This run uses the ASAP7 PDK with modified .lib files. The gates' delay, capacitance and power values were changed, so the results differ from those of the original ASAP7. The other PDK files (.lef, .gds, wire RC) are unchanged.

**src/rtl/c7bexcp_ctl.sv**
```systemverilog
// ---------------------------------------------------------------------------
// c7bexcp_ctl -- exception / interrupt / ERTN commit controller.
//
// Accepts one event from the _e stage (interrupt > exception > ERTN),
// registers it into _w, and then walks IDLE -> COMMIT -> FLUSH -> IDLE.
// COMMIT lasts one cycle and emits the CSR commit strobe together with
// the fetch redirect. FLUSH lasts FLUSH_CYC cycles. ecl_kill_e is high
// throughout COMMIT and FLUSH.
//
// Build option:
//   C7B_EXT_INTR_SYNC_EN - when defined, ext_intr passes through a two-flop
//                          synchroniser. When undefined, ext_intr_sync is a
//                          direct feed-through and ext_intr must already be
//                          synchronous to clk.
//
// Reset is synchronous and active-low (resetn).
// ---------------------------------------------------------------------------
module c7bexcp_ctl #(
  parameter int FLUSH_CYC = 2              // legal range 1..7
) (
  input  logic        clk,
  input  logic        resetn,
  input  logic        ext_intr,
  input  logic        valid_e,
  input  logic [31:0] pc_e,
  input  logic        except_e,
  input  logic [5:0]  exccode_e,
  input  logic [31:0] badv_e,
  input  logic        ertn_e,
  input  logic        csr_ecl_crmd_ie,
  input  logic        csr_ecl_timer_intr,
  input  logic [31:0] csr_eentry,
  input  logic [31:0] csr_era,
  output logic        ext_intr_sync,
  output logic        exu_ifu_except,
  output logic [5:0]  ecl_csr_exccode_w,
  output logic [31:0] ecl_csr_badv_w,
  output logic [31:0] ifu_exu_pc_w,
  output logic        ecl_csr_ertn_w,
  output logic        ecl_ifu_redirect,
  output logic [31:0] ecl_ifu_redirect_pc,
  output logic        ecl_kill_e
);

  // Value loaded into the flush down-counter on entry to FLUSH; FLUSH
  // exits on the cycle the counter reads zero, giving FLUSH_CYC cycles.
  localparam logic [2:0] FLUSH_LOAD = 3'(FLUSH_CYC - 1);

  typedef enum logic [1:0] {
    ST_IDLE   = 2'd0,
    ST_COMMIT = 2'd1,
    ST_FLUSH  = 2'd2
  } state_t;

  state_t      state_q, state_d;
  logic [2:0]  flush_cnt_q, flush_cnt_d;
  logic        accept;
  logic        intr_req;

  // Captured _w event: ertn_q selects the ERTN strobe and the ERA target.
  logic        ertn_q;
  logic [5:0]  exccode_q;
  logic [31:0] badv_q;
  logic [31:0] pc_q;

  // -------------------------------------------------------------------------
  // External interrupt synchroniser (optional)
  // -------------------------------------------------------------------------
`ifdef C7B_EXT_INTR_SYNC_EN
  logic [1:0] ext_sync_q;

  // Two-flop synchroniser for the asynchronous HWI0 line.
  always_ff @(posedge clk) begin
    if (!resetn) begin
      ext_sync_q <= 2'b00;
    end else begin
      ext_sync_q <= {ext_sync_q[0], ext_intr};
    end
  end

  assign ext_intr_sync = ext_sync_q[1];
`else
  assign ext_intr_sync = ext_intr;
`endif

  // Interrupt request is evaluated combinationally in _e.
  assign intr_req = csr_ecl_crmd_ie & (csr_ecl_timer_intr | ext_intr_sync);

  // -------------------------------------------------------------------------
  // FSM
  // -------------------------------------------------------------------------

  // State and flush-counter registers.
  always_ff @(posedge clk) begin
    // NOTE: sequential state uses non-blocking assignments so every flop
    // samples the pre-edge values regardless of statement order.
    if (!resetn) begin
      state_q     <= ST_IDLE;
      flush_cnt_q <= 3'd0;
    end else begin
      state_q     <= state_d;
      flush_cnt_q <= flush_cnt_d;
    end
  end

  // Next-state, counter and accept decode.
  always_comb begin
    // NOTE: every signal gets a default before the case so no path can
    // leave it unassigned and infer a latch.
    state_d     = state_q;
    flush_cnt_d = flush_cnt_q;
    accept      = 1'b0;

    unique case (state_q)
      ST_IDLE: begin
        // Only a valid _e instruction can carry any event, interrupts
        // included; a pending interrupt waits for the next valid_e.
        if (valid_e && (intr_req || except_e || ertn_e)) begin
          accept  = 1'b1;
          state_d = ST_COMMIT;
        end
      end
      ST_COMMIT: begin
        state_d     = ST_FLUSH;
        flush_cnt_d = FLUSH_LOAD;
      end
      ST_FLUSH: begin
        if (flush_cnt_q == 3'd0) begin
          state_d = ST_IDLE;
        end else begin
          flush_cnt_d = flush_cnt_q - 3'd1;
        end
      end
      default: begin
        state_d     = ST_IDLE;
        flush_cnt_d = 3'd0;
      end
    endcase
  end

  // -------------------------------------------------------------------------
  // _w capture
  // -------------------------------------------------------------------------

  // Register the accepted event; the CSR-facing data is held until the
  // next exception or interrupt replaces it.
  always_ff @(posedge clk) begin
    // NOTE: the _w data registers are reset because they drive outputs
    // that must read zero out of reset.
    if (!resetn) begin
      ertn_q    <= 1'b0;
      exccode_q <= 6'h00;
      badv_q    <= 32'h0;
      pc_q      <= 32'h0;
    end else if (accept) begin
      if (intr_req) begin
        // Interrupt: ecode 0, no faulting address, return to the
        // interrupted instruction.
        ertn_q    <= 1'b0;
        exccode_q <= 6'h00;
        badv_q    <= 32'h0;
        pc_q      <= pc_e;
      end else if (except_e) begin
        // Synchronous exception, also wins over ERTN on the same slot.
        ertn_q    <= 1'b0;
        exccode_q <= exccode_e;
        badv_q    <= badv_e;
        pc_q      <= pc_e;
      end else begin
        // ERTN writes no ESTAT/BADV/ERA, so the data registers hold.
        ertn_q    <= 1'b1;
      end
    end
  end

  // -------------------------------------------------------------------------
  // Outputs
  // -------------------------------------------------------------------------
  logic in_commit;
  assign in_commit = (state_q == ST_COMMIT);

  assign exu_ifu_except    = in_commit & ~ertn_q;
  assign ecl_csr_ertn_w    = in_commit &  ertn_q;
  assign ecl_ifu_redirect  = in_commit;
  assign ecl_kill_e        = (state_q != ST_IDLE);

  assign ecl_csr_exccode_w = exccode_q;
  assign ecl_csr_badv_w    = badv_q;
  assign ifu_exu_pc_w      = pc_q;

  // Redirect target is sampled from the CSRs in the _w cycle itself so
  // any CSR update landing at the same edge is honoured.
  assign ecl_ifu_redirect_pc = !in_commit ? 32'h0 :
                               ertn_q     ? csr_era : csr_eentry;

endmodule
```
**config.mk**
```make
export PLATFORM = asap7
export DESIGN_NAME = c7bexcp_ctl
export DESIGN_NICKNAME = d
export VERILOG_FILES = /design/src/rtl/c7bexcp_ctl.sv
export SDC_FILE = /design/constraint.sdc
export NUM_CORES = 1
export LEC_CHECK = 0
export BC_NLDM_LIB_FILES = /design/modified/asap7sc7p5t_AO_RVT_FF_nldm_211120.lib /design/modified/asap7sc7p5t_INVBUF_RVT_FF_nldm_220122.lib /design/modified/asap7sc7p5t_OA_RVT_FF_nldm_211120.lib /design/modified/asap7sc7p5t_SIMPLE_RVT_FF_nldm_211120.lib /design/modified/asap7sc7p5t_SEQ_RVT_FF_nldm_220123.lib
export BUFFER_PORTS_ARGS = -buffer_cell BUFx3_ASAP7_75t_R
export CAP_MARGIN = 10
export CORE_ASPECT_RATIO = 0.7
export CORE_MARGIN = 1.5
export CORE_UTILIZATION = 29
export CORNER = BC
export CTS_CLUSTER_DIAMETER = 25
export DETAILED_ROUTE_END_ITERATION = 8
export PLACE_DENSITY = 0.6
export SLEW_MARGIN = 15
export SYNTH_ARGS = -nofsm -noshare
export SYNTH_HDL_FRONTEND = slang
export SYNTH_SLANG_ARGS = --single-unit
```
**constraint.sdc**
```tcl
# times in ps, capacitances in fF
create_clock -name clk -period 325 [get_ports clk]
set_input_delay 32.5 -clock clk [delete_from_list [all_inputs] [get_ports clk]]
set_output_delay 32.5 -clock clk [all_outputs]
set_load 1 [all_outputs]
```
**asap7_excerpts/config.mk**
```make
# Excerpt of asap7/config.mk
# A value set with ?= is a default, which the design's own settings replace.
export DONT_USE_CELLS          = *x1p*_ASAP7* *xp*_ASAP7*
export DONT_USE_CELLS          += SDF* ICG*
export PLACE_DENSITY ?= 0.60
export MIN_ROUTING_LAYER       ?= M2
export MIN_CLK_ROUTING_LAYER   ?= M4
export MAX_ROUTING_LAYER       ?= M7
```
**asap7_excerpts/tech.lef**
```lef
# Excerpt of asap7/lef/asap7_tech_1x_201209.lef
LAYER M1
  TYPE ROUTING ;
  DIRECTION VERTICAL ;
  PITCH 0.036 ;
  WIDTH 0.018 ;
END M1
LAYER M2
  TYPE ROUTING ;
  DIRECTION HORIZONTAL ;
  WIDTH 0.018 ;
  PITCH 0.045 0.036 ;
END M2
LAYER M3
  TYPE ROUTING ;
  DIRECTION VERTICAL ;
  PITCH 0.036 ;
  WIDTH 0.018 ;
END M3
LAYER M4
  TYPE ROUTING ;
  DIRECTION HORIZONTAL ;
  PITCH 0.048 ;
  WIDTH 0.024 ;
END M4
LAYER M5
  TYPE ROUTING ;
  DIRECTION VERTICAL ;
  PITCH 0.048 ;
  WIDTH 0.024 ;
END M5
LAYER M6
  TYPE ROUTING ;
  DIRECTION HORIZONTAL ;
  PITCH 0.064 ;
  WIDTH 0.032 ;
END M6
LAYER M7
  TYPE ROUTING ;
  DIRECTION VERTICAL ;
  PITCH 0.064 ;
  WIDTH 0.032 ;
  TYPE ROUTING ;
  DIRECTION VERTICAL ;
END M7
# Excerpt of asap7/lef/asap7sc7p5t_28_R_1x_220121a.lef
SITE asap7sc7p5t
  CLASS CORE ;
  SIZE 0.054 BY 0.270 ;
END asap7sc7p5t
```
**asap7_excerpts/setRC.tcl**
```tcl
# Excerpt of asap7/setRC.tcl
# Resistance in kohm and capacitance in fF, per um of wire. Final timing uses extracted values instead.
set_layer_rc -layer M2 -resistance 4.62311E-02 -capacitance 1.84542E-01
set_layer_rc -layer M3 -resistance 3.63251E-02 -capacitance 1.53955E-01
set_layer_rc -layer M4 -resistance 2.03083E-02 -capacitance 1.89434E-01
set_layer_rc -layer M5 -resistance 1.93005E-02 -capacitance 1.71593E-01
set_layer_rc -layer M6 -resistance 1.18619E-02 -capacitance 1.76146E-01
set_layer_rc -layer M7 -resistance 1.25311E-02 -capacitance 1.47030E-01
set_wire_rc -signal -resistance 3.23151E-02 -capacitance 1.73323E-01
set_wire_rc -clock -resistance 5.13971E-02 -capacitance 1.44549E-01
```
**asap7_excerpts/modified/cells.lib**
```liberty
/* modified .lib: these are not the original PDK's values */
/* Excerpt of the modified library that the flow read. Cells: for some kinds of gate, the type with
   the most total area after synthesis of run 1. It also covers part of the worst setup path after
   synthesis of run 1. Delay tables are given for some arcs of that path, cut to the rows and
   columns near its slews and loads. Further tables are examples, with their first few index points
   only. All files have the units and conditions of the first. Other cells, attributes and tables
   are omitted. */
/* /design/modified/asap7sc7p5t_AO_RVT_FF_nldm_211120.lib (modified) */
library (asap7sc7p5t_AO_RVT_FF_nldm_211120) {
  delay_model : table_lookup;
  capacitive_load_unit (1,ff);
  leakage_power_unit : "1pW";
  time_unit : "1ps";
  voltage_unit : "1V";
  nom_voltage : 0.77;
  lu_table_template (delay_template_7x7_x1) {
    variable_1 : input_net_transition;
    variable_2 : total_output_net_capacitance;
  }
  power_lut_template (power_template_7x7_x1) {
    variable_1 : input_transition_time;
    variable_2 : total_output_net_capacitance;
  }
  cell (AOI221x1_ASAP7_75t_R) {
    area : 0.20412;
    leakage_power () {
      value : 58.1418;
    }
    pin (Y) {
      direction : output;
      function : "(!A1 * !B1 * !C) + (!A1 * !B2 * !C) + (!A2 * !B1 * !C) + (!A2 * !B2 * !C)";
      max_capacitance : 46.08;
      timing () {
        related_pin : "A1";
        timing_sense : negative_unate;
        timing_type : combinational;
        cell_rise (delay_template_7x7_x1) {
          index_1 ("5, 10");
          index_2 ("0.72, 1.44");
          values ( \
            "10.6748, 13.5812", \
            "11.7373, 14.6804" \
          );
        }
      }
      internal_power () {
        related_pin : "C";
        when : "(!A1 * !A2 * !B1 * !B2)";
        rise_power (power_template_7x7_x1) {
          index_1 ("5, 10");
          index_2 ("0.72, 1.44");
          values ( \
            "0.312757, 0.316569", \
            "0.305116, 0.309057" \
          );
        }
      }
    }
    pin (A1) {
      direction : input;
      capacitance : 0.89761;
      rise_capacitance : 0.881914;
      fall_capacitance : 0.89761;
    }
    pin (A2) {
      direction : input;
      capacitance : 0.855332;
      rise_capacitance : 0.846151;
      fall_capacitance : 0.855332;
    }
    pin (B1) {
      direction : input;
      capacitance : 0.899813;
      rise_capacitance : 0.885471;
      fall_capacitance : 0.899813;
    }
    pin (B2) {
      direction : input;
      capacitance : 0.862222;
      rise_capacitance : 0.853712;
      fall_capacitance : 0.862222;
    }
    pin (C) {
      direction : input;
      capacitance : 0.877074;
      rise_capacitance : 0.877074;
      fall_capacitance : 0.875993;
    }
  }
}
/* /design/modified/asap7sc7p5t_INVBUF_RVT_FF_nldm_220122.lib (modified) */
library (asap7sc7p5t_INVBUF_RVT_FF_nldm_211120) {
  lu_table_template (delay_template_7x7_x1) {
    variable_1 : input_net_transition;
    variable_2 : total_output_net_capacitance;
  }
  cell (BUFx2_ASAP7_75t_R) {
    area : 0.0729;
    leakage_power () {
      value : 49.5778;
    }
    pin (Y) {
      direction : output;
      function : "A";
      max_capacitance : 92.16;
      timing () {
        related_pin : "A";
        timing_sense : positive_unate;
        timing_type : combinational;
        cell_fall (delay_template_7x7_x1) {
          index_1 ("5, 10, 20");
          index_2 ("2.88, 5.76");
          values ( \
            "28.7141, 35.7346", \
            "31.731, 38.6976", \
            "37.4981, 44.4697" \
          );
        }
      }
    }
    pin (A) {
      direction : input;
      capacitance : 0.519338;
      rise_capacitance : 0.519338;
      fall_capacitance : 0.519035;
    }
  }
  cell (INVx1_ASAP7_75t_R) {
    area : 0.04374;
    leakage_power () {
      value : 27.7238;
    }
    pin (Y) {
      direction : output;
      function : "!A";
      max_capacitance : 46.08;
      timing () {
        related_pin : "A";
        timing_sense : negative_unate;
        timing_type : combinational;
        cell_fall (delay_template_7x7_x1) {
          index_1 ("20, 40, 80");
          index_2 ("1.44, 2.88, 5.76");
          values ( \
            "19.8124, 27.9999, 41.4359", \
            "25.3826, 36.4539, 53.1373", \
            "32.2237, 46.8409, 69.4725" \
          );
        }
      }
    }
    pin (A) {
      direction : input;
      capacitance : 0.581159;
      rise_capacitance : 0.581126;
      fall_capacitance : 0.581159;
    }
  }
}
/* /design/modified/asap7sc7p5t_OA_RVT_FF_nldm_211120.lib (modified) */
library (asap7sc7p5t_OA_RVT_FF_nldm_211120) {
  lu_table_template (delay_template_7x7_x1) {
    variable_1 : input_net_transition;
    variable_2 : total_output_net_capacitance;
  }
  cell (OA21x2_ASAP7_75t_R) {
    area : 0.10206;
    leakage_power () {
      value : 103.002;
    }
    pin (Y) {
      direction : output;
      function : "(A1 * B) + (A2 * B)";
      max_capacitance : 92.16;
      timing () {
        related_pin : "A1";
        timing_sense : positive_unate;
        timing_type : combinational;
        cell_rise (delay_template_7x7_x1) {
          index_1 ("5, 10");
          index_2 ("1.44, 2.88, 5.76");
          values ( \
            "22.7233, 26.4, 32.6976", \
            "24.8466, 28.5241, 34.8169" \
          );
        }
      }
    }
    pin (A1) {
      direction : input;
      capacitance : 0.69256;
      rise_capacitance : 0.683334;
      fall_capacitance : 0.69256;
    }
    pin (A2) {
      direction : input;
      capacitance : 0.726309;
      rise_capacitance : 0.726309;
      fall_capacitance : 0.726232;
    }
    pin (B) {
      direction : input;
      capacitance : 0.71268;
      rise_capacitance : 0.71268;
      fall_capacitance : 0.704762;
    }
  }
}
/* /design/modified/asap7sc7p5t_SIMPLE_RVT_FF_nldm_211120.lib (modified) */
library (asap7sc7p5t_SIMPLE_RVT_FF_nldm_250407) {
  lu_table_template (delay_template_7x7) {
    variable_1 : input_net_transition;
    variable_2 : total_output_net_capacitance;
  }
  power_lut_template (power_template_7x7) {
    variable_1 : input_transition_time;
    variable_2 : total_output_net_capacitance;
  }
  cell (AND2x2_ASAP7_75t_R) {
    area : 0.08748;
    cell_leakage_power : 46.6086;
    leakage_power () {
      value : 46.6086;
    }
    pin (Y) {
      direction : output;
      function : "(A * B)";
      max_capacitance : 92.16;
      timing () {
        related_pin : "B";
        timing_sense : positive_unate;
        timing_type : combinational;
        cell_fall (delay_template_7x7) {
          index_1 ("10, 20, 40");
          index_2 ("2.88, 5.76, 11.52");
          values ( \
            "22.6249, 27.4813, 36.3405", \
            "26.6671, 31.5448, 40.3932", \
            "32.9547, 37.9556, 46.9036" \
          );
        }
      }
    }
    pin (A) {
      direction : input;
      capacitance : 0.565527;
      rise_capacitance : 0.565527;
      fall_capacitance : 0.554236;
    }
    pin (B) {
      direction : input;
      capacitance : 0.577011;
      rise_capacitance : 0.576139;
      fall_capacitance : 0.577011;
    }
  }
  cell (NAND2x1_ASAP7_75t_R) {
    area : 0.08748;
    cell_leakage_power : 43.8137;
    leakage_power () {
      value : 43.8137;
    }
    pin (Y) {
      direction : output;
      function : "(!A) + (!B)";
      max_capacitance : 46.08;
      timing () {
        related_pin : "A";
        timing_sense : negative_unate;
        timing_type : combinational;
        cell_rise (delay_template_7x7) {
          index_1 ("5, 10, 20");
          index_2 ("0.72, 1.44");
          values ( \
            "9.38348, 11.8062", \
            "11.3667, 13.8039", \
            "14.8761, 17.776" \
          );
        }
      }
    }
    pin (A) {
      direction : input;
      capacitance : 1.0574;
      rise_capacitance : 1.0574;
      fall_capacitance : 1.0244;
    }
    pin (B) {
      direction : input;
      capacitance : 1.05894;
      rise_capacitance : 1.05736;
      fall_capacitance : 1.05894;
    }
  }
  cell (NOR2x1_ASAP7_75t_R) {
    area : 0.08748;
    cell_leakage_power : 40.3682;
    leakage_power () {
      value : 40.3682;
    }
    pin (Y) {
      direction : output;
      function : "(!A * !B)";
      max_capacitance : 46.08;
      timing () {
        related_pin : "A";
        timing_sense : negative_unate;
        timing_type : combinational;
        cell_rise (delay_template_7x7) {
          index_1 ("5, 10, 20");
          index_2 ("0.72, 1.44");
          values ( \
            "10.6399, 13.6022", \
            "12.551, 15.6079", \
            "15.0132, 18.6578" \
          );
        }
      }
      internal_power () {
        related_pin : "B";
        rise_power (power_template_7x7) {
          index_1 ("5, 10");
          index_2 ("0.72, 1.44, 2.88");
          values ( \
            "0.769266, 0.787043, 0.801342", \
            "0.7495, 0.764243, 0.783672" \
          );
        }
      }
    }
    pin (A) {
      direction : input;
      capacitance : 1.06765;
      rise_capacitance : 1.0317;
      fall_capacitance : 1.06765;
    }
    pin (B) {
      direction : input;
      capacitance : 1.08211;
      rise_capacitance : 1.08211;
      fall_capacitance : 1.08019;
    }
  }
  cell (OR2x2_ASAP7_75t_R) {
    area : 0.08748;
    cell_leakage_power : 103.595;
    leakage_power () {
      value : 103.595;
    }
    pin (Y) {
      direction : output;
      function : "(A) + (B)";
      max_capacitance : 92.16;
      timing () {
        related_pin : "A";
        timing_sense : positive_unate;
        timing_type : combinational;
        cell_rise (delay_template_7x7) {
          index_1 ("5, 10, 20");
          index_2 ("1.44, 2.88, 5.76");
          values ( \
            "18.2831, 21.2979, 26.6126", \
            "20.2808, 23.2878, 28.6124", \
            "24.046, 27.0528, 32.3633" \
          );
        }
      }
    }
    pin (A) {
      direction : input;
      capacitance : 0.476519;
      rise_capacitance : 0.466054;
      fall_capacitance : 0.476519;
    }
    pin (B) {
      direction : input;
      capacitance : 0.474795;
      rise_capacitance : 0.474795;
      fall_capacitance : 0.474321;
    }
  }
}
/* /design/modified/asap7sc7p5t_SEQ_RVT_FF_nldm_220123.lib (modified) */
library (asap7sc7p5t_SEQ_RVT_FF_nldm_220123) {
  lu_table_template (delay_template_7x7) {
    variable_1 : input_net_transition;
    variable_2 : total_output_net_capacitance;
  }
  power_lut_template (passive_power_template_7x1) {
    variable_1 : input_transition_time;
  }
  cell (DFFHQNx1_ASAP7_75t_R) {
    area : 0.2916;
    leakage_power () {
      value : 123.572;
    }
    pin (QN) {
      direction : output;
      function : "IQN";
      max_capacitance : 46.08;
      timing () {
        related_pin : "CLK";
        timing_sense : non_unate;
        timing_type : rising_edge;
        cell_rise (delay_template_7x7) {
          index_1 ("5, 10, 20");
          index_2 ("0.72, 1.44");
          values ( \
            "55.0205, 60.4505", \
            "57.5843, 62.9495", \
            "61.7635, 67.1967" \
          );
        }
      }
    }
    pin (CLK) {
      direction : input;
      capacitance : 0.480249;
      rise_capacitance : 0.476053;
      fall_capacitance : 0.480249;
      internal_power () {
        when : "(!D * !QN)";
        fall_power (passive_power_template_7x1) {
          index_1 ("5, 10");
          values ( \
            "1.219, 1.20916" \
          );
        }
      }
    }
    pin (D) {
      direction : input;
      capacitance : 0.571642;
      rise_capacitance : 0.571642;
      fall_capacitance : 0.569716;
    }
    ff (IQN,IQNN) {
      clocked_on : "CLK";
      next_state : "!D";
    }
  }
}
```
(results with the modified .lib)
## Cells and area after synthesis of run 1, for the excerpt's cell types

Cells by type:

| cell type | number | area (um2) |
|---|---|---|
| DFFHQNx1 | 76 | 22.162 |
| AOI221x1 | 32 | 6.532 |
| NOR2x1 | 70 | 6.124 |
| AND2x2 | 65 | 5.686 |
| OA21x2 | 43 | 4.389 |
| INVx1 | 77 | 3.368 |
| BUFx2 | 39 | 2.843 |
| NAND2x1 | 2 | 0.175 |
| OR2x2 | 1 | 0.087 |
| other types (13) | 139 | 15.309 |
| all cells | 544 | 66.674 |

## Worst setup path after synthesis of run 1, arc by arc

OpenSTA, ideal clock, no wires.

| launch | value |
|---|---|
| path type | register -> output |
| launch clock arrival | 0.0 ps |

Arcs:

| cell type | timing arc | edges | slew at the input (ps) | load (fF) | cell delay (ps) |
|---|---|---|---|---|---|
| DFFHQNx1 | CLK to QN | rise to rise | 0.0 | 0.98 | 54.4 |
| BUFx4f | A to Y | rise to rise | 23.4 | 6.25 | 36.4 |
| INVx1 | A to Y | rise to fall | 23.7 | 2.54 | 27.5 |
| AND2x2 | B to Y | fall to fall | 34.3 | 4.02 | 33.1 |
| BUFx2 | A to Y | fall to fall | 17.8 | 5.54 | 42.7 |
| AND2x2 | A to Y | fall to fall | 31.1 | 1.00 | 28.0 |

| at the end point | value |
|---|---|
| arrival | 222.1 ps |
| required time | 292.5 ps |
| setup slack | 70.4 ps |

(results with the modified .lib)
==> impl_metrics.yaml, run 1 <==
place:
  preCtsSetupSlack_ps: 32.2
  place_congestion: 0.569
  dp_hpwl_um: 1460
  portBuffers: 248
sta:
  fin_skew_ps: 4.03
  relSlewSlack_pct: 37.9
  rsz0062_at_grt: "yes"
  finalHoldViolCount: 0
  setup_viol: 33
  tightest_slew_ps: 199
  min_period_ps: 345
  setup-tns-final_ps: -550
  finalMaxSlewViolations: 0
  fin_hold_ws_ps: 6.58
  finalWorstSetupSlack_ps: -19.7
  fmax_mhz: 2900
  finalCritPeriodShare_pct: 106
logic_synthesis:
  yosysWarnings: 1
  yosys.area_share.simple_pct: 25.5
  synth_cells: 544
  synth_compound_area_share_pct: 29.1
  seq_area_frac_synth_pct: 33.2
  synth_comb_area_leader: "compound AO/OA/AOI/OAI gates"
  synth_area_per_cell_um2: 0.123
  yosysUniqueCellTypes: 22
  synthAdderAreaFrac_pct: 0
  synth-xor-area-share_pct: 0
  synthesis.area_um2: 66.7
  ys_ff_latch: 76
  synth_fp_nets: 686
global_routing:
  gr-total-overflow: 0
  grt_pass1_vias: 6138
  grt_util_all_layers_pct: 7.33
  grt_max_degree: 77
  grt_pass1_wl_um: 3120
die:
  dieWidth_um: 21.1
  dieArea_um2: 331
  fp.coreArea_um2: 225
  initial_utilization_pct: 29.7
  rows: 46
  ios: 249
  die_h_um: 15.7
drt:
  drt_iter0_drc: 152
  wl_m3_um: 801
  wl_m2_um: 862
  dr.pass1.iters: 3
  drt-total-wl_um: 2050
  vias_per_cell: 6.26
  avgRoutedWirePerCell_um: 2.02
  drc: 0
  ant_nets: 0
  dr_total_vias: 6337
  route.m4.wl_um: 233
layout:
  num_antenna_cells: 0
  drive_above_1_share_pct: 59.8
  multi_input_area_um2: 36.6
  mostFrequentLayoutCells: "BUFx3, BUFx2, INVx1, DFFHQNx1, NOR2x1"
  fin_util_pct: 45.4
  fill_cells: 1095
  final-seq-area_um2: 22.2
  final_common_cell: "BUFx3"
  nets: 1059
  area_growth_syn_to_layout_pct: 53.1
worst_setup_path:
  cp-end-kind: "primary output"
  crit_path_cell_trace: "BUFx6f, AND2x2, AO21x1, AND2x2, BUFx3"
  cp_data_required_time_ps: 293
  critPathSlowestCell: "DFFHQNx1"
  cp.arrival_ps: 312
  crit_family: "flip-flops"
  r2r_cells: 6
  rrSetupSlack_ps: 16
  crit_start: "ertn_q"
  critPathKind: "flip-flop to primary output"
  crit_path_start_kind: "flip-flop"
  slowest_delay_ps: 80
  worst-path-buf-inv: 2
  worst-path-stages: 5
  timing.rr.start: "state_q[0]"
  cp_max_fo: 22
  cpMostUsedCell: "AND2x2"
  worstSetupEndpoint: "ecl_ifu_redirect_pc[25]"
  r2r_end: "ecl_csr_badv_w[2]"
clock_network:
  ctsRootBufferMaster: "BUFx4"
  cts_buffer_depth: 2
  htree_levels: 3
  clk_pin_slew_ps: 37
  clock_latency_ps: 90
  cts_tree: "built"
  cts.sinks: 76
  cts_buffers: 9
outcome:
  status: "finished, violations left"
  failed_checks: "negative setup slack"
power_and_ir_drop:
  power_leakage_nw: 44.3
  power.density_mw_per_mm2: 13200
  vdd_ir_drop_max_mv: 3.38
  total_power_mw: 1.35
hold_path:
  holdPathStages: 4
  hp-class: "input pin to flip-flop"
job:
  maxCapViolCount: 0
## layer usage
| layer | track usage [%] | vias up | part of all wire, % |
|---|---|---|---|
| M5 | 3.28 | 0 | 7.4 |
| M1 | - | 2591 | - |
| M3 | 12.2 | 408 | 39 |
| M7 | 0 | - | 0 |
| M6 | 0 | 0 | 0 |
| M4 | 4.03 | 125 | 11 |
| M2 | 16.7 | 3213 | 42 |
## worst min-delay path, delay by kind of cell
kind                   cells  cell delay (ps)
AO/OA/AOI/OAI              2               41
buffers and inverters      1               31
AND/OR/NAND/NOR            1               15
## synth_stat cells
master	instances	area (um2)
BUFx6f	4	0.583
AND2x2	65	5.69
AO22x1	38	4.99
INVx1	77	3.37
DFFHQNx1	76	22.2
NOR2x1	70	6.12
AND4x1	41	4.18
OR2x2	1	0.0875
NAND3x1	1	0.160
BUFx12f	1	0.262
OA211x2	3	0.350
AOI221x1	32	6.53
AND3x1	3	0.262
OR3x1	1	0.0875
OA21x2	43	4.39
BUFx2	39	2.84
BUFx3	6	0.525
AO21x1	33	2.89
OAI21x1	2	0.233
BUFx4f	5	0.583
AND3x4	1	0.204
NAND2x1	2	0.175
## report_power, final
group	switching, mW	internal [mW]
registers	0.0147	0.639
logic	0.124	0.233
clock network	0.129	0.207
total	0.267	1.08
## flip-flops by register name, indices dropped and copies added (netlist names)
| name | count |
|---|---|
| ecl_csr_badv_w | 32 |
| ecl_csr_exccode_w | 6 |
| ertn_q | 1 |
| flush_cnt_q | 3 |
| ifu_exu_pc_w | 32 |
| state_q | 2 |
## kinds of logic (layout without fill, tap and decap cells)
logic type | after synthesis | in the layout
AND/OR/NAND/NOR | 185 | 185
flip-flops | 76 | 76
buffers and inverters | 132 | 509
AO/OA/AOI/OAI | 151 | 151
## repair_timing
item                       4_1_cts  5_1_grt
cloned                           0        0
hold buffers                   147        0
setup buffers                    2        1
setup endpoints to repair       35       36
hold endpoints to repair        72        0
resized for setup                5        4
pin swaps                        0        1
## worst min path at each step
| stage | slack (ps) | end | start |
|---|---|---|---|
| after CTS | 2 | ecl_csr_badv_w[6] | except_e |
| after floorplan | 39 | ifu_exu_pc_w[0] | pc_e[0] |
| final | 7 | ecl_csr_badv_w[6] | except_e |
| after global placement | 61 | ifu_exu_pc_w[1] | ifu_exu_pc_w[1] |
| after detailed placement | 61 | ifu_exu_pc_w[13] | ifu_exu_pc_w[13] |
| after global routing | 3 | ecl_csr_badv_w[5] | except_e |
## cell type report
class | count | area share, %
inverters | 77 | 3.34
flip-flops and latches | 76 | 21.7
clock buffers | 12 | 1.87
multi-input cells | 336 | 35.8
repair buffers | 417 | 34.3
clock inverters | 3 | 0.286
well taps | 92 | 2.63
## metrics by stage
step           instance area [um2]  cells
5_1_grt                        102   1013
6_report                       102   1013
3_5_place_dp                  88.7    848
2_1_floorplan                 66.7    544
4_1_cts                        102   1012
3_3_place_gp                  88.7    848
Power figures use the tool's default switching activity.
==> inputs of run 2 (changes only) <==
- CORE_UTILIZATION: 29 -> 40
- PLACE_DENSITY: 0.6 -> 0.75
- SLEW_MARGIN: 15 -> not set
(results with the modified .lib)
==> impl_metrics.yaml, run 2 (synthesis results as in run 1) <==
hold_path:
  hold_start: "valid_e"
  hp-class: "input pin to flip-flop"
  holdPathEnd: "ecl_csr_exccode_w[2]"
  holdPathStages: 4
worst_setup_path:
  critPathKind: "flip-flop to primary output"
  r2r_cells: 7
  crit_path_cell_trace: "BUFx6f, AND2x2, AO21x1, AND2x2, BUFx3"
  crit_family: "buffers and inverters"
  cp.arrival_ps: 315
  cp_data_required_time_ps: 293
  cp_max_fo: 33
  critPathSlowestCell: "DFFHQNx1"
  crit_path_start_kind: "flip-flop"
  worst-path-buf-inv: 2
  rrSetupSlack_ps: 9
  r2r_end: "ecl_csr_badv_w[9]"
  slowest_delay_ps: 75
  cpMostUsedCell: "AND2x2"
  cp-end-kind: "primary output"
  timing.rr.start: "state_q[1]"
layout:
  num_antenna_cells: 0
  drive_above_1_share_pct: 59.9
  mostFrequentLayoutCells: "BUFx3, BUFx2, DFFHQNx1"
  fin_util_pct: 62.6
  nets: 1063
  final_common_cell: "BUFx3"
  fill_cells: 768
  area_growth_syn_to_layout_pct: 52.0
place:
  dp_hpwl_um: 1460
  place_congestion: 0.576
  portBuffers: 248
  preCtsSetupSlack_ps: 34.2
die:
  die_h_um: 13.8
  dieArea_um2: 254
  ios: 249
  rows: 39
  fp.coreArea_um2: 162
  initial_utilization_pct: 41.1
  dieWidth_um: 18.4
sta:
  setup_viol: 33
  relSlewSlack_pct: 32.2
  finalMaxSlewViolations: 0
  fin_skew_ps: 4.50
  setup-tns-final_ps: -664
  min_period_ps: 348
  rsz0062_at_grt: "yes"
  tightest_slew_ps: 217
  fmax_mhz: 2870
  finalWorstSetupSlack_ps: -22.9
  finalHoldViolCount: 0
  finalCritPeriodShare_pct: 107
clock_network:
  cts_buffers: 9
  ctsRootBufferMaster: "BUFx4"
  clk_pin_slew_ps: 32
  cts_tree: "built"
  clock_latency_ps: 90
  cts.sinks: 76
  cts_buffer_depth: 2
  htree_levels: 3
job:
  maxCapViolCount: 0
outcome:
  status: "finished, violations left"
  failed_checks: "negative setup slack"
power_and_ir_drop:
  power_leakage_nw: 44.1
  vdd_ir_drop_max_mv: 4.04
  power.density_mw_per_mm2: 12300
global_routing:
  grt_pass1_wl_um: 3310
  grt_max_degree: 77
  gr-total-overflow: 0
  grt_util_all_layers_pct: 9.88
  grt_pass1_vias: 6364
drt:
  dr_total_vias: 6620
  dr.pass1.iters: 4
  avgRoutedWirePerCell_um: 2.14
  vias_per_cell: 6.59
  drt_iter0_drc: 153
  drt-total-wl_um: 2150
  ant_nets: 0
  drc: 0
## run 2: changes by cell type in the layout (fill, tap and decap cells not counted), sizes merged
cell  delta
BUF      +3
INV      +2
## run 2: timing repair
action                                  in CTS  in global routing
gates cloned                                 2                  0
pin swaps                                    1                  1
resized for setup                           15                  3
setup buffers                                3                  2
endpoints found under the hold margin       72                  1
hold buffers                               148                  1
endpoints found under the setup margin      35                 36
## run 2: worst max path at each step
stage	depth (start not counted)	from	endpoint	slack, ps
4_1_cts	5	ertn_q	ecl_ifu_redirect_pc[9]	-25
5_1_grt	5	ertn_q	ecl_ifu_redirect_pc[1]	-38
2_1_floorplan	5	state_q[0]	ecl_ifu_redirect_pc[10]	70
3_3_place_gp	5	state_q[0]	ecl_csr_badv_w[4]	41
3_5_place_dp	4	state_q[0]	ecl_ifu_redirect_pc[9]	34
6_report	5	ertn_q	ecl_ifu_redirect_pc[26]	-23
## run 2: layout make-up
cell class | count | area (um2) | area share, %
Clock buffer | 11 | 1.11 | 1.09
Clock inverter | 5 | 0.365 | 0.360
Inverter | 77 | 3.41 | 3.37
Multi-Input combinational cell | 336 | 36.6 | 36.1
Sequential cell | 76 | 22.2 | 21.9
Tap cell | 78 | 2.27 | 2.24
Timing Repair Buffer | 421 | 35.4 | 34.9
## run 2: metrics by stage
stage / power [mW] / cells / hold WS (ps) / cell area [um2]
after detailed placement: 0.985 / 832 / 60.6 / 87.9
after floorplan: 0.857 / 544 / 39.1 / 66.7
after CTS: 1.25 / 1001 / 0.384 / 101
final: 1.25 / 1004 / 8.40 / 101
after global routing: 1.28 / 1004 / 4.40 / 101
after global placement: 0.982 / 832 / 61.3 / 87.9
## run 2: worst register-to-register path, stage by stage (launching register included)
cell	delay [ps]
DFFHQNx1	74
BUFx3	33
BUFx3	25
AND3x4	27
BUFx6f	47
AND4x1	43
BUFx2	28
OA21x2	23
## run 2: power by group
part	switching [mW]	internal [mW]	total, mW
Sequential	0.0153	0.639	0.654
Clock	0.121	0.109	0.230
Combinational	0.126	0.236	0.362
## run 2: per-layer routing
layer  wire (um)  track usage, %
M7             0               0
M6             0               0
M5           128            3.51
M4           249            5.01
M3           962            18.6
M2           804            21.4
==> inputs of run 3 (changes only) <==
- SKIP_LAST_GASP: not set -> 1
(results with the modified .lib)
==> impl_metrics.yaml, run 3 (synthesis results as in run 1) <==
sta:
  tightest_slew_ps: 217
  relSlewSlack_pct: 32.2
  min_period_ps: 346
  finalMaxSlewViolations: 0
  fmax_mhz: 2890
  finalWorstSetupSlack_ps: -21.3
  finalCritPeriodShare_pct: 107
  fin_skew_ps: 4.53
  setup_viol: 33
  rsz0062_at_grt: "yes"
  finalHoldViolCount: 0
worst_setup_path:
  rrSetupSlack_ps: 9
  critPathSlowestCell: "DFFHQNx1"
  cp.arrival_ps: 314
  critPathKind: "flip-flop to primary output"
  cp-end-kind: "primary output"
  cp_max_fo: 33
  timing.rr.start: "state_q[1]"
  slowest_delay_ps: 75
  crit_family: "buffers and inverters"
  worst-path-buf-inv: 2
  crit_path_start_kind: "flip-flop"
  r2r_cells: 7
  cp_data_required_time_ps: 293
  r2r_end: "ecl_csr_badv_w[9]"
  crit_path_cell_trace: "BUFx6f, AND2x2, AO21x1, AND2x2, BUFx3"
  cpMostUsedCell: "AND2x2"
place:
  place_area_um2: 87.9
  dp_hpwl_um: 1460
  portBuffers: 248
  place_congestion: 0.576
  dp_cells: 832
drt:
  avgRoutedWirePerCell_um: 2.13
  ant_nets: 0
  dr.pass1.iters: 4
  vias_per_cell: 6.55
  drc: 0
  dr_total_vias: 6581
  drt-total-wl_um: 2140
  drt_iter0_drc: 164
clock_network:
  cts_buffers: 9
  ctsRootBufferMaster: "BUFx4"
  cts_tree: "built"
  clk_pin_slew_ps: 32
  htree_levels: 3
  cts_buffer_depth: 2
  cts.sinks: 76
  clock_latency_ps: 90
power_and_ir_drop:
  vdd_ir_drop_max_mv: 4.03
  power_leakage_nw: 44.0
  power.density_mw_per_mm2: 12300
layout:
  mostFrequentLayoutCells: "BUFx3, BUFx2, DFFHQNx1"
  area_growth_syn_to_layout_pct: 51.9
  fill_cells: 767
  final_common_cell: "BUFx3"
  num_antenna_cells: 0
  final_cell_count_no_fill: 1004
  final_area_um2: 101
  nets: 1063
  drive_above_1_share_pct: 59.9
die:
  dieArea_um2: 254
  die_h_um: 13.8
  rows: 39
  initial_utilization_pct: 41.1
  dieWidth_um: 18.4
  fp.coreArea_um2: 162
  ios: 249
global_routing:
  grt_pass1_wl_um: 3310
  gr-total-overflow: 0
  grt_max_degree: 77
  grt_util_all_layers_pct: 9.88
  grt_pass1_vias: 6365
outcome:
  failed_checks: "negative setup slack"
  status: "finished, violations left"
hold_path:
  hold_start: "valid_e"
  holdPathStages: 4
  holdPathEnd: "ecl_csr_exccode_w[2]"
  hp-class: "input pin to flip-flop"
job:
  maxCapViolCount: 0
-- run 3: final cells by class --
class                   count  area (um2)  area share (%)
multi-input cells         336        36.6            36.1
clock buffers              11        1.11            1.09
inverters                  77        3.41            3.37
well taps                  78        2.27            2.25
flip-flops and latches     76        22.2            21.9
clock inverters             5       0.365           0.360
repair buffers            421        35.4            34.9
-- run 3: power breakdown --
group / switching [mW] / internal, mW / total (mW)
Sequential: 0.0153 / 0.639 / 0.654
Combinational: 0.126 / 0.235 / 0.361
Clock: 0.120 / 0.109 / 0.230
Total: 0.262 / 0.983 / 1.25
-- run 3: worst max-delay path by stage --
stage,cells after the start,to,start
floorplan,5,ecl_ifu_redirect_pc[10],state_q[0]
global placement,5,ecl_csr_badv_w[4],state_q[0]
detailed placement,4,ecl_ifu_redirect_pc[9],state_q[0]
CTS,5,ecl_ifu_redirect_pc[9],ertn_q
global route,5,ecl_ifu_redirect_pc[9],ertn_q
finish,5,ecl_ifu_redirect_pc[3],ertn_q
-- run 3: through the flow --
stage | hold slack [ps] | TNS [ps] | worst slack [ps] | util (%) | power [mW]
after floorplan | 39.1 | 0 | 70.4 | - | 0.857
after global placement | 61.3 | 0 | 40.7 | 54.3 | 0.982
after detailed placement | 60.6 | 0 | 34.2 | 54.3 | 0.985
after CTS | 0.384 | -748 | -25.2 | 62.3 | 1.25
after global routing | 4.40 | -1177 | -38.3 | 62.5 | 1.27
final | 8.44 | -644 | -21.3 | 62.5 | 1.25
-- run 3: timing repair --
| item | in CTS | in global routing |
|---|---|---|
| gates resized for setup | 15 | 1 |
| hold endpoints to repair | 72 | 1 |
| setup buffers | 3 | 2 |
| cloned | 2 | 0 |
| hold buffers | 148 | 1 |
| endpoints found under the setup margin | 35 | 36 |
-- run 3: per-layer routing --
layer	vias to the layer above	share of wire (%)	wire (um)	global-route usage (%)
M4	137	12	248	5.01
M1	2600	-	-	-
M5	2	6.0	129	3.51
M3	494	45	958	18.6
M6	0	0	0	0
M7	-	0	0	0
M2	3348	38	804	21.4
-- run 3: worst reg2reg max path, stage by stage, from the launching register on --
cell	delay (ps)
DFFHQNx1	74
BUFx3	33
BUFx3	26
AND3x4	28
BUFx6f	47
AND4x1	44
BUFx2	28
OA21x2	23
